**config.mk**
```make
export PLATFORM = ihp-sg13g2
export DESIGN_NAME = mem_copy_engine
export DESIGN_NICKNAME = d
export VERILOG_FILES = /design/src/rtl/mem_copy_engine_pkg.sv /design/src/rtl/mem_copy_addr_gen.sv /design/src/rtl/mem_copy_engine.sv
export SDC_FILE = /design/constraint.sdc
export NUM_CORES = 1
export LEC_CHECK = 0
export ABC_AREA = 1
export ABC_CLOCK_PERIOD_IN_PS = 3000
export BUFFER_PORTS_ARGS = -buffer_cell sg13g2_buf_2
export CAP_MARGIN = 20
export CORE_ASPECT_RATIO = 1.25
export CORE_MARGIN = 20
export CORE_UTILIZATION = 50
export DETAILED_ROUTE_END_ITERATION = 10
export GPL_ROUTABILITY_DRIVEN = 0
export HOLD_SLACK_MARGIN = 0.05
export PLACE_DENSITY = 0.86
export SLEW_MARGIN = 15
export SYNTH_ARGS = -nofsm -noshare
export SYNTH_HDL_FRONTEND = slang
export SYNTH_SLANG_ARGS = --single-unit
```
**constraint.sdc**
```tcl
create_clock -name clk -period 3 [get_ports clk]
set_input_delay 0.6 -clock clk [delete_from_list [all_inputs] [get_ports clk]]
set_output_delay 0.6 -clock clk [all_outputs]
set_load 0.01 [all_outputs]
```
**src/rtl/mem_copy_engine_pkg.sv**
```systemverilog
// Shared constants and FSM encoding for the memory copy engine.
package mem_copy_engine_pkg;

    localparam int unsigned DEPTH_DEFAULT = 64;
    localparam int unsigned LEN_W         = 7;

    typedef enum logic [1:0] {
        IDLE  = 2'd0,
        READ  = 2'd1,
        WRITE = 2'd2,
        DONE  = 2'd3
    } state_t;

endpackage

```
**src/rtl/mem_copy_addr_gen.sv**
```systemverilog
// Word index counter plus modulo-DEPTH source/destination address adders.
// Bases are expected already reduced modulo DEPTH.
module mem_copy_addr_gen
    import mem_copy_engine_pkg::*;
#(
    parameter int unsigned DEPTH  = DEPTH_DEFAULT,
    parameter int unsigned ADDR_W = 32
) (
    input  logic              clk,
    input  logic              rst,
    input  logic              clr,
    input  logic              inc,
    input  logic [ADDR_W-1:0] src_base,
    input  logic [ADDR_W-1:0] dst_base,
    output logic [LEN_W-1:0]  idx,
    output logic [ADDR_W-1:0] rd_next_c,
    output logic [ADDR_W-1:0] wr_addr_c
);

    localparam logic [ADDR_W-1:0] DEPTH_A = ADDR_W'(DEPTH);

    // base < DEPTH and offset <= DEPTH, so one conditional subtract wraps
    function automatic logic [ADDR_W-1:0] wrap_add(input logic [ADDR_W-1:0] base,
                                                   input logic [LEN_W-1:0]  off);
        logic [ADDR_W-1:0] sum;
        sum = base + ADDR_W'(off);
        return (sum >= DEPTH_A) ? (sum - DEPTH_A) : sum;
    endfunction

    always_ff @(posedge clk or negedge rst) begin
        if (!rst) begin
            idx <= '0;
        end else if (clr) begin
            idx <= '0;
        end else if (inc) begin
            idx <= idx + LEN_W'(1);
        end
    end

    // read of the next word is issued in the same edge that bumps idx
    assign rd_next_c = wrap_add(src_base, idx + LEN_W'(1));
    assign wr_addr_c = wrap_add(dst_base, idx);

endmodule

```
**src/rtl/mem_copy_engine.sv**
```systemverilog
// Word-by-word memory copy engine: one READ then one WRITE cycle per word.
// Optional running checksum of written words with MEM_COPY_CHECKSUM_EN.
module mem_copy_engine
    import mem_copy_engine_pkg::*;
#(
    parameter int unsigned DEPTH  = DEPTH_DEFAULT,
    parameter int unsigned DATA_W = 32,
    parameter int unsigned ADDR_W = 32
) (
    input  logic              clk,
    input  logic              rst,
    input  logic              start,
    input  logic [ADDR_W-1:0] src,
    input  logic [ADDR_W-1:0] dst,
    input  logic [LEN_W-1:0]  len,
    output logic [ADDR_W-1:0] addr,
    output logic [DATA_W-1:0] write_data,
    output logic              MemWrite,
    output logic              MemRead,
    input  logic [DATA_W-1:0] read_data,
    output logic              busy,
    output logic              done
`ifdef MEM_COPY_CHECKSUM_EN
    ,
    output logic [DATA_W-1:0] checksum
`endif
);

    localparam logic [ADDR_W-1:0] DEPTH_A = ADDR_W'(DEPTH);
    localparam logic [LEN_W-1:0]  DEPTH_L = LEN_W'(DEPTH);

    state_t            state_q, state_d;
    logic [ADDR_W-1:0] src_q, dst_q;
    logic [LEN_W-1:0]  len_q;
    logic [LEN_W-1:0]  idx;
    logic [ADDR_W-1:0] rd_next_c, wr_addr_c;
    logic [LEN_W-1:0]  len_cl_c;
    logic [ADDR_W-1:0] src_wrap_c, dst_wrap_c;
    logic              capture, idx_clr, idx_inc;
    logic [ADDR_W-1:0] addr_d;
    logic [DATA_W-1:0] wdata_d;
    logic              mem_read_d, mem_write_d, busy_d, done_d;

    assign len_cl_c   = (len > DEPTH_L) ? DEPTH_L : len;
    assign src_wrap_c = src % DEPTH_A;
    assign dst_wrap_c = dst % DEPTH_A;

    mem_copy_addr_gen #(
        .DEPTH  (DEPTH),
        .ADDR_W (ADDR_W)
    ) u_addr_gen (
        .clk       (clk),
        .rst       (rst),
        .clr       (idx_clr),
        .inc       (idx_inc),
        .src_base  (src_q),
        .dst_base  (dst_q),
        .idx       (idx),
        .rd_next_c (rd_next_c),
        .wr_addr_c (wr_addr_c)
    );

    always_ff @(posedge clk or negedge rst) begin
        if (!rst) begin
            state_q <= IDLE;
        end else begin
            state_q <= state_d;
        end
    end

    // Outputs are computed for the state being entered and registered,
    // so each strobe/address lines up exactly with its state cycle.
    always_comb begin
        state_d     = state_q;
        addr_d      = '0;
        wdata_d     = '0;
        mem_read_d  = 1'b0;
        mem_write_d = 1'b0;
        busy_d      = 1'b0;
        done_d      = 1'b0;
        capture     = 1'b0;
        idx_clr     = 1'b0;
        idx_inc     = 1'b0;
        case (state_q)
            IDLE: begin
                if (start) begin
                    capture = 1'b1;
                    idx_clr = 1'b1;
                    if (len_cl_c != '0) begin
                        state_d    = READ;
                        addr_d     = src_wrap_c;
                        mem_read_d = 1'b1;
                        busy_d     = 1'b1;
                    end else begin
                        state_d = DONE;
                        done_d  = 1'b1;
                    end
                end
            end
            READ: begin
                state_d     = WRITE;
                addr_d      = wr_addr_c;
                wdata_d     = read_data;
                mem_write_d = 1'b1;
                busy_d      = 1'b1;
            end
            WRITE: begin
                idx_inc = 1'b1;
                if (idx + LEN_W'(1) == len_q) begin
                    state_d = DONE;
                    done_d  = 1'b1;
                end else begin
                    state_d    = READ;
                    addr_d     = rd_next_c;
                    mem_read_d = 1'b1;
                    busy_d     = 1'b1;
                end
            end
            DONE: begin
                state_d = IDLE;
            end
            default: begin
                state_d = IDLE;
            end
        endcase
    end

    always_ff @(posedge clk or negedge rst) begin
        if (!rst) begin
            src_q <= '0;
            dst_q <= '0;
            len_q <= '0;
        end else if (capture) begin
            src_q <= src_wrap_c;
            dst_q <= dst_wrap_c;
            len_q <= len_cl_c;
        end
    end

    // write_data doubles as the hold register for the word in flight
    always_ff @(posedge clk or negedge rst) begin
        if (!rst) begin
            addr       <= '0;
            write_data <= '0;
            MemRead    <= 1'b0;
            MemWrite   <= 1'b0;
            busy       <= 1'b0;
            done       <= 1'b0;
        end else begin
            addr       <= addr_d;
            write_data <= wdata_d;
            MemRead    <= mem_read_d;
            MemWrite   <= mem_write_d;
            busy       <= busy_d;
            done       <= done_d;
        end
    end

`ifdef MEM_COPY_CHECKSUM_EN
    always_ff @(posedge clk or negedge rst) begin
        if (!rst) begin
            checksum <= '0;
        end else if (capture) begin
            checksum <= '0;
        end else if (state_q == WRITE) begin
            checksum <= checksum + write_data;
        end
    end
`endif

endmodule

```
-- Word-level counts from Yosys, hierarchy flattened
Cells that the tools add are included.
W data, S select, Z words.
- flip-flop bits (word level): 96
- output and inout port bits: 68
- add/sub/neg operators: 5
- magnitude comparators: 3
- eq/ne operators: 5
- mux-type cells: 27
- reductions and logical operators: 3
- operator list (operator ; number):
    $mux W32 ; 4
    $pmux W32 S3 ; 1
    $ge A32 B7 Y1 const B ; 2
    $sub A32 B7 Y32 const B ; 2
    $mux W7 ; 3
    $add A6 B7 Y8 ; 2
    $mux W6 ; 2
    $mux W1 ; 10
    $pmux W2 S4 ; 1
    $add A7 B1 Y7 const B ; 1
    $eq A7 B7 Y1 ; 1
    $gt A7 B7 Y1 const B ; 1
    $reduce_bool A7 Y1 ; 1
    $mux W2 ; 3
    $eq A2 B2 Y1 const B ; 2
    $pmux W1 S2 ; 2
    $pmux W1 S3 ; 1
    $eq A2 B1 Y1 const B ; 1
    $logic_not A2 Y1 ; 1
    $ne A2 B2 Y1 const B ; 1
    $reduce_bool A2 Y1 ; 1

-- Depth between registers and ports, before layout
Gate-level depths: netlist (run 1).
- depth after elaboration: 6
- mapped depth: 14
- gate-level depth less buffers: 13

-- Hierarchy
Synthesis (run 1) repeated with hierarchy kept, for this count alone.
- cells, all modules: 797
- area total of the unflattened synthesis: 11178.3 sq um
- modules (own cells, without submodules) (module ; instances ; cells each ; area each (sq um) ; sequential area each (sq um)):
    mem_copy_engine ; 1 ; 334 ; 6549.8 ; 4360.0
    mem_copy_addr_gen ; 1 ; 463 ; 4628.5 ; 342.9

-- Worst setup path after synthesis (run 1)
OpenSTA, ideal clock, no wires.
- path type: reg2reg
- from: register u_addr_gen.idx[0]
- to: register addr[6]
- library setup time: 118 ps
- arrival time: 1191 ps
- setup slack: 1691 ps
- stages on the path, launching flop included: 13
- path buffers: 1
- period minus slack after synthesis: 1309 ps
- path through: dfrbpq_1 -> buf_16 -> nand3_1 -> nor2_2 -> nand3_1 -> nand2b_2 -> nand2_2 -> xnor2_1 -> nand3_1 -> nand2_2 -> nor2_1 -> nand2_1 -> nand2_1
- longest elaborated chain between the ends: 6
- elaborated cells on any way between the ends: 12
- RTL lines (item ; RTL line ; text):
    start: declaration ; mem_copy_addr_gen.sv:15 ; output logic [LEN_W-1:0] idx,
    start signal: assignment ; mem_copy_addr_gen.sv:36 ; idx <= idx + LEN_W'(1);
    $add A7 B1 Y7 ; mem_copy_addr_gen.sv:41, mem_copy_engine.sv:109 ;
    $add A6 B7 Y8 ; mem_copy_addr_gen.sv:26 ; sum = base + ADDR_W'(off);
    $sub A32 B7 Y32 or $ge A32 B7 Y1 (tied branches) ; mem_copy_addr_gen.sv:27 ; return (sum >= DEPTH_A) ? (sum - DEPTH_A) : sum;
    $mux W32 ; mem_copy_addr_gen.sv:27 ;
    $mux W32 ; mem_copy_engine.sv:109 ; if (idx + LEN_W'(1) == len_q) begin
    $pmux W32 S3 (*) ; mem_copy_engine.sv:84 ; case (state_q)
    named net addr_d[6] ; mem_copy_engine.sv:40 ; logic [ADDR_W-1:0] addr_d;
    end signal: assignment ; mem_copy_engine.sv:150 ; addr <= addr_d;
    end: declaration ; mem_copy_engine.sv:16 ; output logic [ADDR_W-1:0] addr,
The timed path passes the listed nets; every way through them passes the cells marked *.
A chain may end at the register's enable or synchronous reset.

-- Worst setup path after layout (run 1)
- from: register u_addr_gen.idx[1]
- to: register addr[6]
The elaborated chain is that of the path after synthesis.

==> impl_metrics.py, run 1 <==
metrics = {
    "sta": {
        "layout_setup_ws_ps": 1380,
        "drv_fanout": 1,
        "fin_crit_sh_pct": 53.9,
        "maxSlewViolCount": 0,
        "fin_tns_setup_ps": 0,
        "slew_headroom_pct": 85.8,
        "tightestPinTransition_ps": 356,
        "hold_viol_final": 0,
        "clock_skew_ps": 8.70,
        "fin_crit_ps": 1620,
        "setup_viol": 0,
        "rsz0062_at_grt": "no",
        "maxClockFrequency_mhz": 619,
    },
    "placement": {
        "port_buffers": 96,
        "place_hpwl_um": 9500,
        "dp_slack_ps": 1110,
    },
    "clock_network": {
        "cts_resized": 0,
        "htreeDepth": 4,
        "cts_tree": "done",
        "cts_sinks": 71,
        "insertion_delay_ps": 340,
        "cts-root-buf": "buf_4",
        "cts_max_path_buffers": 2,
        "cts_setup_buffers": 0,
        "cts-buffers-inserted": 17,
        "hold_buffers": 0,
        "path_clk_slew_ps": 30,
    },
    "setup_path": {
        "crit_cells": 11,
        "r2r-end": "addr[6]$_DFF_PN0_",
        "r2r_cells": 11,
        "endpoint_kind": "flop",
        "r2r_slack_ps": 1380,
        "worstPathMaxFanout": 8,
        "worstSetupStartpoint": "u_addr_gen.idx[1]$_DFFE_PN0P_",
        "reg2reg_from": "u_addr_gen.idx[1]$_DFFE_PN0P_",
        "path_cells": "nand3_1 -> nor2_2 -> nand3_1 -> nand2b_2 -> nand2_2 -> xnor2_1 -> nand3_1 -> nand2_2 -> nor2_1 -> nand2_1 -> nand2_1",
        "crit_top_cell": "nand3_1",
        "startpoint_type": "flop",
        "critPathSlowestCell": "dfrbpq_1",
        "setup.worst_path.end": "addr[6]$_DFF_PN0_",
        "crit_buf_inv": 0,
        "worst_ep_arrival_time_ps": 1830,
        "cp.required_ps": 3210,
        "cpPeakStageDelay_ps": 250,
        "path_class": "reg2reg",
        "cp_top_family": "simple AND/OR/NAND/NOR gates",
    },
    "global_routing": {
        "grt_pass1_wl_um": 17800,
        "antenna_found_initial": 0,
        "overflow": 0,
        "grt_max_degree": 17,
        "grt_pass1_vias": 2603,
        "grtUsageTotal_pct": 7.56,
    },
    "status": {
        "violations": "max-fanout violations",
        "status": "complete, but fails checks",
    },
    "floorplan": {
        "start_util_pct": 51.8,
        "ios": 174,
        "die_w_um": 137,
        "die_y_um": 161,
        "core_um2": 11300,
        "rows": 31,
        "taps": 0,
        "die-area_um2": 22000,
    },
    "finish": {
        "postLayoutCoreUtil_pct": 63.7,
        "fill_cells": 544,
        "finalNetCount": 571,
        "final_cell_mix": "96 x buf_2, 71 x dfrbpq_1, 54 x nand2_1, 38 x inv_1, 36 x nor2b_1",
        "drive_gt1_share_pct": 25.8,
        "syn_to_final_growth_pct": 23.1,
        "diodes": 0,
        "final_common_cell": "buf_2",
    },
    "synth": {
        "avgSynthCellArea_um2": 17.3,
        "synth_area_um2": 5850,
        "synth_seq_area_share_pct": 59.4,
        "synth-warning-count": 1,
        "synthCells": 339,
        "ys_ff_latch": 71,
        "synth_cell_types": 24,
    },
    "drt": {
        "ant_nets": 0,
        "viasPerCell": 5.37,
        "first_iter_violations": 140,
        "wl_um": 12100,
        "post_drt_wl_per_cell_um": 25.6,
        "vias": 2533,
        "drc": 0,
        "drt_pass1_iterations": 4,
    },
    "job": {
        "drv_cap": 0,
    },
    "power_and_ir_drop": {
        "p_leak_nw": 305,
        "peakVddDrop_mv": 5.14,
        "powerDensity_nw_per_um2": 463,
    },
    "min_path": {
        "hold_class": "reg2reg",
    },
}
[worst min-delay path by stage]
stage / from / to / slack, ps / depth (start not counted)
2_1_floorplan: len_q[0]$_DFFE_PN0P_ / len_q[0]$_DFFE_PN0P_ / 280 / 2
3_3_place_gp: len_q[3]$_DFFE_PN0P_ / len_q[3]$_DFFE_PN0P_ / 290 / 2
3_5_place_dp: len_q[3]$_DFFE_PN0P_ / len_q[3]$_DFFE_PN0P_ / 290 / 2
4_1_cts: len_q[3]$_DFFE_PN0P_ / len_q[3]$_DFFE_PN0P_ / 300 / 2
5_1_grt: len_q[3]$_DFFE_PN0P_ / len_q[3]$_DFFE_PN0P_ / 320 / 2
6_report: len_q[3]$_DFFE_PN0P_ / len_q[3]$_DFFE_PN0P_ / 310 / 2
[power by group]
group | internal [W] | switching (W)
sequential | 0.00173 | 0.0000986
clock | 0.000410 | 0.000260
combinational | 0.000361 | 0.000475
[cell usage after synthesis, drive strengths merged]
master | instances | area [µm²]
dfrbpq | 71 | 3480
nand2 | 59 | 446
nor2b | 36 | 327
buf | 32 | 270
inv | 29 | 158
o21ai | 24 | 218
nor2 | 20 | 149
nand3 | 16 | 145
a21oi | 10 | 90.7
xnor2 | 9 | 131
xor2 | 9 | 131
mux2 | 7 | 127
a22oi | 4 | 43.4
nand2b | 4 | 52.6
nand4 | 2 | 21.8
nor3 | 2 | 18.1
or2 | 2 | 18.1
and2 | 1 | 9.07
nor4 | 1 | 10.9
tielo | 1 | 7.26
[metrics by stage]
step	power, W	instances	hold slack, ps	cell area [µm²]
floorplan	0.00239	363	276	6030
global placement	0.00263	446	289	6760
detailed placement	0.00267	446	293	6760
CTS	0.00335	472	303	7200
global route	0.00351	472	315	7200
finish	0.00334	472	307	7200
[tightest hold or removal path: stages (launching register included)]
cell	delay (ps)
dfrbpq_1	180
nand2_1	50
o21ai_1	40
[state kept, by name, summed over array words and instances, names as in the netlist]
name,cells
write_data,32
addr,7
len_q,7
u_addr_gen.idx,7
dst_q,6
src_q,6
state_q,2
MemRead,1
MemWrite,1
busy,1
done,1
[area by class of cell]
type	count	area (µm²)	share of cell area, %
Clock buffer	17	392	5.44
Timing Repair Buffer	115	1010	14.0
Sequential cell	71	3480	48.3
Clock inverter	9	49.0	0.680
Tie cell	25	181	2.52
Multi-Input combinational cell	206	1940	26.9
Inverter	29	158	2.19
[metal layers]
metal | share of wire (%) | global-route usage (%) | routed length [µm]
Metal5 | 0.058 | 0 | 7
Metal4 | 3.2 | 0.229 | 389
Metal3 | 46 | 12.2 | 5550
Metal2 | 51 | 18.4 | 6120
[kinds of logic (layout without fill, tap and decap cells)]
group,Yosys count,after routing,synth area share (%)
other,1,25,0.124
and+or+nand+nor,143,143,20.5
muxes,7,7,2.17
DFF,71,71,59.4
buffers and inverters,61,170,7.32
AOI/OAI and AO/OA,38,38,6.01
xor gates and xnor gates,18,18,4.47
Note: power is estimated with default switching activity, not from simulation.
==> inputs of run 2 (changes only) <==
ABC_AREA = 0   (was 1)
ABC_CLOCK_PERIOD_IN_PS = 1500   (was 3000)
CORE_UTILIZATION = 49   (was 50)
PLACE_DENSITY = 0.82   (was 0.86)
clock period = 1.5 ns   (was 3 ns; I/O delays follow)
==> impl_metrics.py, run 2 <==
metrics = {
    "status": {
        "status": "complete, but fails checks",
        "violations": "max-fanout violations",
    },
    "finish": {
        "largest_register": "write_data",
        "final_common_cell": "buf_2",
        "multi_input_area_um2": 2470,
        "largest_register_ffs": 32,
        "regArea_um2": 3480,
        "final_cell_mix": "104 x buf_2, 70 x dfrbpq_1, 43 x and2_1, 40 x buf_1, 30 x o21ai_1",
        "finalNetCount": 612,
        "final_area_um2": 7940,
        "drive_gt1_share_pct": 26.5,
        "fill_cells": 621,
        "syn_to_final_growth_pct": 24.1,
        "diodes": 0,
        "fin_cells": 513,
    },
    "setup_path": {
        "path_class": "reg2reg",
        "endpoint_kind": "flop",
        "r2r_slack_ps": 60,
        "startpoint_type": "flop",
        "crit_top_cell": "o21ai_1",
        "crit_buf_inv": 3,
        "cp.required_ps": 1710,
        "cp_top_family": "compound AO/OA/AOI/OAI gates",
        "cpPeakStageDelay_ps": 240,
        "r2r_cells": 10,
        "worst_ep_arrival_time_ps": 1650,
        "reg2reg_from": "u_addr_gen.idx[0]$_DFFE_PN0P_",
        "critPathSlowestCell": "a221oi_1",
        "worstPathMaxFanout": 7,
        "r2r-end": "addr[4]$_DFF_PN0_",
        "path_cells": "buf_8 -> buf_2 -> a21o_1 -> a221oi_1 -> buf_1 -> nor2b_1 -> o21ai_1 -> xnor2_1 -> a22oi_1 -> o21ai_1",
    },
    "drt": {
        "vias": 2822,
        "first_iter_violations": 166,
        "wl_um": 13600,
        "post_drt_wl_per_cell_um": 26.5,
        "drc": 0,
        "drt_pass1_iterations": 4,
        "viasPerCell": 5.50,
        "ant_nets": 0,
    },
    "clock_network": {
        "cts_tree": "done",
        "cts-root-buf": "buf_4",
        "insertion_delay_ps": 330,
        "cts_sinks": 71,
        "htreeDepth": 4,
        "path_clk_slew_ps": 40,
        "cts_max_path_buffers": 2,
        "cts-buffers-inserted": 17,
    },
    "synth": {
        "avgSynthCellArea_um2": 17.9,
        "yosys_most_used_dff": "dfrbpq_1",
        "yosysMostFrequentCell": "dfrbpq_1",
        "synth_top_area_share_pct": 54.4,
        "synth_seq_area_share_pct": 54.4,
        "synthTopCellsByArea": "dfrbpq_1 54%, and2_1 6.1%, xnor2_1 5.0%",
        "synth_cell_types": 35,
        "ys_ff_latch": 71,
        "synth_common_cells": "71 x dfrbpq_1, 43 x and2_1, 35 x buf_1",
        "synth_area_um2": 6400,
        "synth-warning-count": 1,
        "synthCells": 358,
        "yosysTopAreaCell": "dfrbpq_1",
    },
    "floorplan": {
        "rows": 33,
        "taps": 0,
        "core_um2": 12700,
        "die_y_um": 168,
        "die-area_um2": 23900,
        "start_util_pct": 50.4,
        "die_w_um": 142,
        "ios": 174,
    },
    "sta": {
        "fin_crit_ps": 1440,
        "tightestPinTransition_ps": 247,
        "drv_fanout": 1,
        "clock_skew_ps": 3.22,
        "hold_viol_final": 0,
        "fin_tns_setup_ps": 0,
        "setup_viol": 0,
        "maxClockFrequency_mhz": 696,
        "maxSlewViolCount": 0,
        "fin_crit_sh_pct": 95.8,
        "rsz0062_at_grt": "no",
        "slew_headroom_pct": 90.1,
    },
    "power_and_ir_drop": {
        "p_leak_nw": 353,
        "peakVddDrop_mv": 8.54,
        "total_power_w": 0.00721,
        "powerDensity_nw_per_um2": 908,
    },
    "placement": {
        "placed_cell_area_um2": 7430,
        "place_hpwl_um": 10700,
        "dpl.cell_count": 485,
        "port_buffers": 96,
    },
    "job": {
        "drv_cap": 0,
    },
    "min_path": {
        "hold_class": "in2reg",
        "holdCritStartpoint": "read_data[16]",
        "hold_path_end": "write_data[16]$_DFF_PN0_",
        "holdPathStages": 2,
    },
    "global_routing": {
        "overflow": 0,
        "antenna_found_initial": 0,
        "grt_pass1_wl_um": 20000,
        "grt_pass1_vias": 2828,
        "grtUsageTotal_pct": 7.78,
        "grt_max_degree": 17,
    },
}
-- run 2: changes by cell type after synthesis, moves of 6 or more --
cell      previous run  this run
a21o_1               0        13
and2_1               1        43
inv_1               29         7
nand2_1             54        18
nand2b_1             1        12
nand3_1             16        10
nor2b_1             36         6
o21ai_1             24        30
xnor2_1              9        22
xor2_1               9         3
-- run 2: cell type report --
cell class | count | share of cell area [%]
sequential | 71 | 43.8
multi-input combinational | 235 | 31.1
timing repair buffer | 149 | 16.8
clock buffer | 17 | 4.94
tie | 25 | 2.29
clock inverter | 9 | 0.617
inverter | 7 | 0.480
-- run 2: what timing repair did --
action                                 in CTS  in global routing
setup buffers                               0                  2
setup endpoints to repair                   1                  8
hold buffers                                0                  0
pin swaps                                   1                  7
endpoints found under the hold margin       0                  0
resized for setup                           0                 13
-- run 2: worst max-delay path by stage --
stage	from	to	slack, ps	cells past startpoint
CTS	u_addr_gen.idx[1]$_DFFE_PN0P_	addr[5]$_DFF_PN0_	10	9
global placement	u_addr_gen.idx[1]$_DFFE_PN0P_	addr[1]$_DFF_PN0_	110	9
floorplan	u_addr_gen.idx[0]$_DFFE_PN0P_	addr[6]$_DFF_PN0_	170	10
finish	u_addr_gen.idx[0]$_DFFE_PN0P_	addr[4]$_DFF_PN0_	60	10
detailed placement	u_addr_gen.idx[1]$_DFFE_PN0P_	addr[5]$_DFF_PN0_	20	9
global route	u_addr_gen.idx[2]$_DFFE_PN0P_	addr[6]$_DFF_PN0_	0.7	8
-- run 2: kinds of logic (layout without fill, tap and decap cells) --
kind of cell           Yosys count  in the layout  share of synthesized area (%)
multiplexers                     9              9                           2.55
XOR/XNOR                        25             25                           5.67
buffers and inverters           51            182                           7.32
AO/OA/AOI/OAI                   68             68                           11.1
flip-flops                      71             71                           54.4
other                            1             25                          0.113
AND/OR/NAND/NOR                133            133                           18.9
-- run 2: worst register-to-register path, stage delays in order (launching register included) --
cell      delay [ps]
dfrbpq_2         200
buf_8             80
buf_2            100
a21o_1           130
a221oi_1         240
buf_1            130
nor2b_1           50
o21ai_1          130
xnor2_1          120
a22oi_1           80
o21ai_1           40
-- run 2: metal layers --
metal | vias up | share of wire (%) | routed length (µm) | GRT usage [%]
Metal4 | 0 | 3.9 | 530 | 0.480
Metal1 | 1518 | - | - | -
Metal3 | 72 | 42 | 5720 | 11.4
Metal2 | 1232 | 54 | 7330 | 20.2
Metal5 | - | 0 | 0 | 0
-- run 2: stage by stage --
| stage | hold slack (ps) | worst slack, ps | utilization (%) |
|---|---|---|---|
| floorplan | 270 | 175 | - |
| global placement | 292 | 113 | 58.5 |
| detailed placement | 295 | 16.8 | 58.5 |
| CTS | 96.3 | 10.9 | 62.0 |
| global route | 80.1 | 0.666 | 62.6 |
| finish | 112 | 63.6 | 62.6 |
-- run 2: where the power goes --
group,internal [W],switching [W]
clock,0.000821,0.000527
sequential,0.00346,0.000282
combinational,0.00106,0.00106
==> inputs of run 3 (changes only) <==
CORE_ASPECT_RATIO = 0.5   (was 1.25)
==> impl_metrics.py, run 3 (same netlist as run 2, synthesis figures left out) <==
metrics = {
    "setup_path": {
        "critPathSlowestCell": "nor4_2",
        "crit_buf_inv": 2,
        "reg2reg_from": "u_addr_gen.idx[0]$_DFFE_PN0P_",
        "worst_ep_arrival_time_ps": 1570,
        "r2r_slack_ps": 100,
        "startpoint_type": "flop",
        "r2r_cells": 9,
        "worstPathMaxFanout": 5,
        "endpoint_kind": "flop",
        "path_cells": "buf_1 -> o21ai_1 -> a221oi_1 -> buf_2 -> a21oi_1 -> nor4_2 -> a21oi_1 -> nor4_1 -> nand2b_1",
        "r2r-end": "addr[6]$_DFF_PN0_",
        "cp.required_ps": 1670,
        "cp_top_family": "compound AO/OA/AOI/OAI gates",
        "cpPeakStageDelay_ps": 210,
        "crit_top_cell": "a21oi_1",
        "path_class": "reg2reg",
    },
    "global_routing": {
        "grtUsageTotal_pct": 7.26,
        "grt_max_degree": 17,
        "antenna_found_initial": 0,
        "grt_pass1_wl_um": 19900,
        "overflow": 0,
        "grt_pass1_vias": 2965,
    },
    "floorplan": {
        "core_um2": 12200,
        "rows": 20,
        "ios": 174,
        "start_util_pct": 52.5,
        "die_y_um": 121,
        "die_w_um": 202,
        "die-area_um2": 24400,
        "taps": 0,
    },
    "sta": {
        "setup_viol": 0,
        "hold_viol_final": 0,
        "fin_crit_ps": 1400,
        "maxSlewViolCount": 0,
        "slew_headroom_pct": 90.3,
        "clock_skew_ps": 7.88,
        "tightestPinTransition_ps": 244,
        "maxClockFrequency_mhz": 714,
        "rsz0062_at_grt": "no",
        "fin_crit_sh_pct": 93.3,
        "drv_fanout": 1,
    },
    "power_and_ir_drop": {
        "total_power_w": 0.00814,
        "powerDensity_nw_per_um2": 985,
        "peakVddDrop_mv": 5.86,
        "p_leak_nw": 317,
    },
    "drt": {
        "post_drt_wl_per_cell_um": 26.0,
        "viasPerCell": 5.56,
        "drt_pass1_iterations": 4,
        "ant_nets": 0,
        "vias": 2867,
        "wl_metal2_um": 6670,
        "dr_wl_metal4_um": 260,
        "first_iter_violations": 126,
        "top_layer_used": "Metal4",
        "wl_um": 13400,
        "metal3_length_um": 6500,
        "drc": 0,
    },
    "clock_network": {
        "insertion_delay_ps": 290,
        "path_clk_slew_ps": 30,
        "cts-buffers-inserted": 17,
        "cts-root-buf": "buf_8",
        "cts_max_path_buffers": 2,
        "htreeDepth": 4,
        "cts_sinks": 71,
        "cts_tree": "done",
    },
    "finish": {
        "drive_gt1_share_pct": 26.2,
        "diodes": 0,
        "final_area_um2": 8270,
        "fin_cells": 516,
        "syn_to_final_growth_pct": 29.2,
        "final_cell_mix": "107 x buf_2, 68 x dfrbpq_1, 43 x and2_1, 43 x buf_1, 30 x o21ai_1",
        "final_common_cell": "buf_2",
        "finalNetCount": 615,
        "largest_register_ffs": 32,
        "largest_register": "write_data",
    },
    "placement": {
        "place_hpwl_um": 10200,
        "port_buffers": 96,
        "placed_cell_area_um2": 7410,
        "dpl.cell_count": 485,
    },
    "status": {
        "status": "complete, but fails checks",
        "violations": "max-fanout violations",
    },
    "min_path": {
        "holdCritStartpoint": "read_data[24]",
        "holdPathStages": 2,
        "hold_path_end": "write_data[24]$_DFF_PN0_",
        "hold_class": "in2reg",
    },
    "job": {
        "drv_cap": 0,
    },
}
## run 3: cell count changes in the layout (fill, tap and decap cells not counted)
cell / change
nor4_1: +1
buf_16: +16
buf_4: -2
buf_1: +3
buf_2: +3
buf_8: -17
dfrbpq_1: -2
dfrbpq_2: +2
a21oi_2: -2
a21oi_1: +2
nor4_2: -1
## run 3: metrics by stage
stage / worst slack [ps] / util [%] / hold slack [ps] / setup TNS (ps)
finish: 99.8 / 67.8 / 155 / 0
global route: 6.34 / 67.8 / 126 / 0
CTS: 11.5 / 67.5 / 136 / 0
detailed placement: -1.39 / 60.8 / 295 / -1.39
global placement: 60.5 / 60.8 / 292 / 0
floorplan: 175 / - / 270 / 0
## run 3: where the power goes
| group | internal (W) | switching (W) |
|---|---|---|
| Combinational | 0.00104 | 0.00109 |
| Sequential | 0.00347 | 0.000270 |
| Clock | 0.00161 | 0.000661 |
## run 3: layout make-up
type / count / area, µm²
clock inverter: 9 / 49.0
inverter: 7 / 38.1
multi-input combinational: 235 / 2440
clock buffer: 17 / 749
fill: 526 / 3930
tie: 25 / 181
timing repair buffer: 152 / 1320
sequential: 71 / 3480
## run 3: how the worst max path moves through the flow
stage	cells after the start	startpoint	to
floorplan	10	u_addr_gen.idx[0]$_DFFE_PN0P_	addr[6]$_DFF_PN0_
global placement	9	u_addr_gen.idx[0]$_DFFE_PN0P_	addr[3]$_DFF_PN0_
detailed placement	8	u_addr_gen.idx[0]$_DFFE_PN0P_	addr[6]$_DFF_PN0_
CTS	8	u_addr_gen.idx[0]$_DFFE_PN0P_	addr[6]$_DFF_PN0_
global route	9	u_addr_gen.idx[1]$_DFFE_PN0P_	addr[1]$_DFF_PN0_
finish	9	u_addr_gen.idx[0]$_DFFE_PN0P_	addr[6]$_DFF_PN0_
## run 3: repair_timing
action | in CTS | in global routing
setup buffers | 2 | 3
pin swaps | 1 | 6
setup endpoints to repair | 2 | 8
resized for setup | 0 | 7
hold buffers | 0 | 0
## run 3: per-layer routing
metal   GRT usage (%)  up-vias
Metal5              0        -
Metal4         0.0563        0
Metal1              -     1521
Metal3           12.4       57
Metal2           17.2     1289
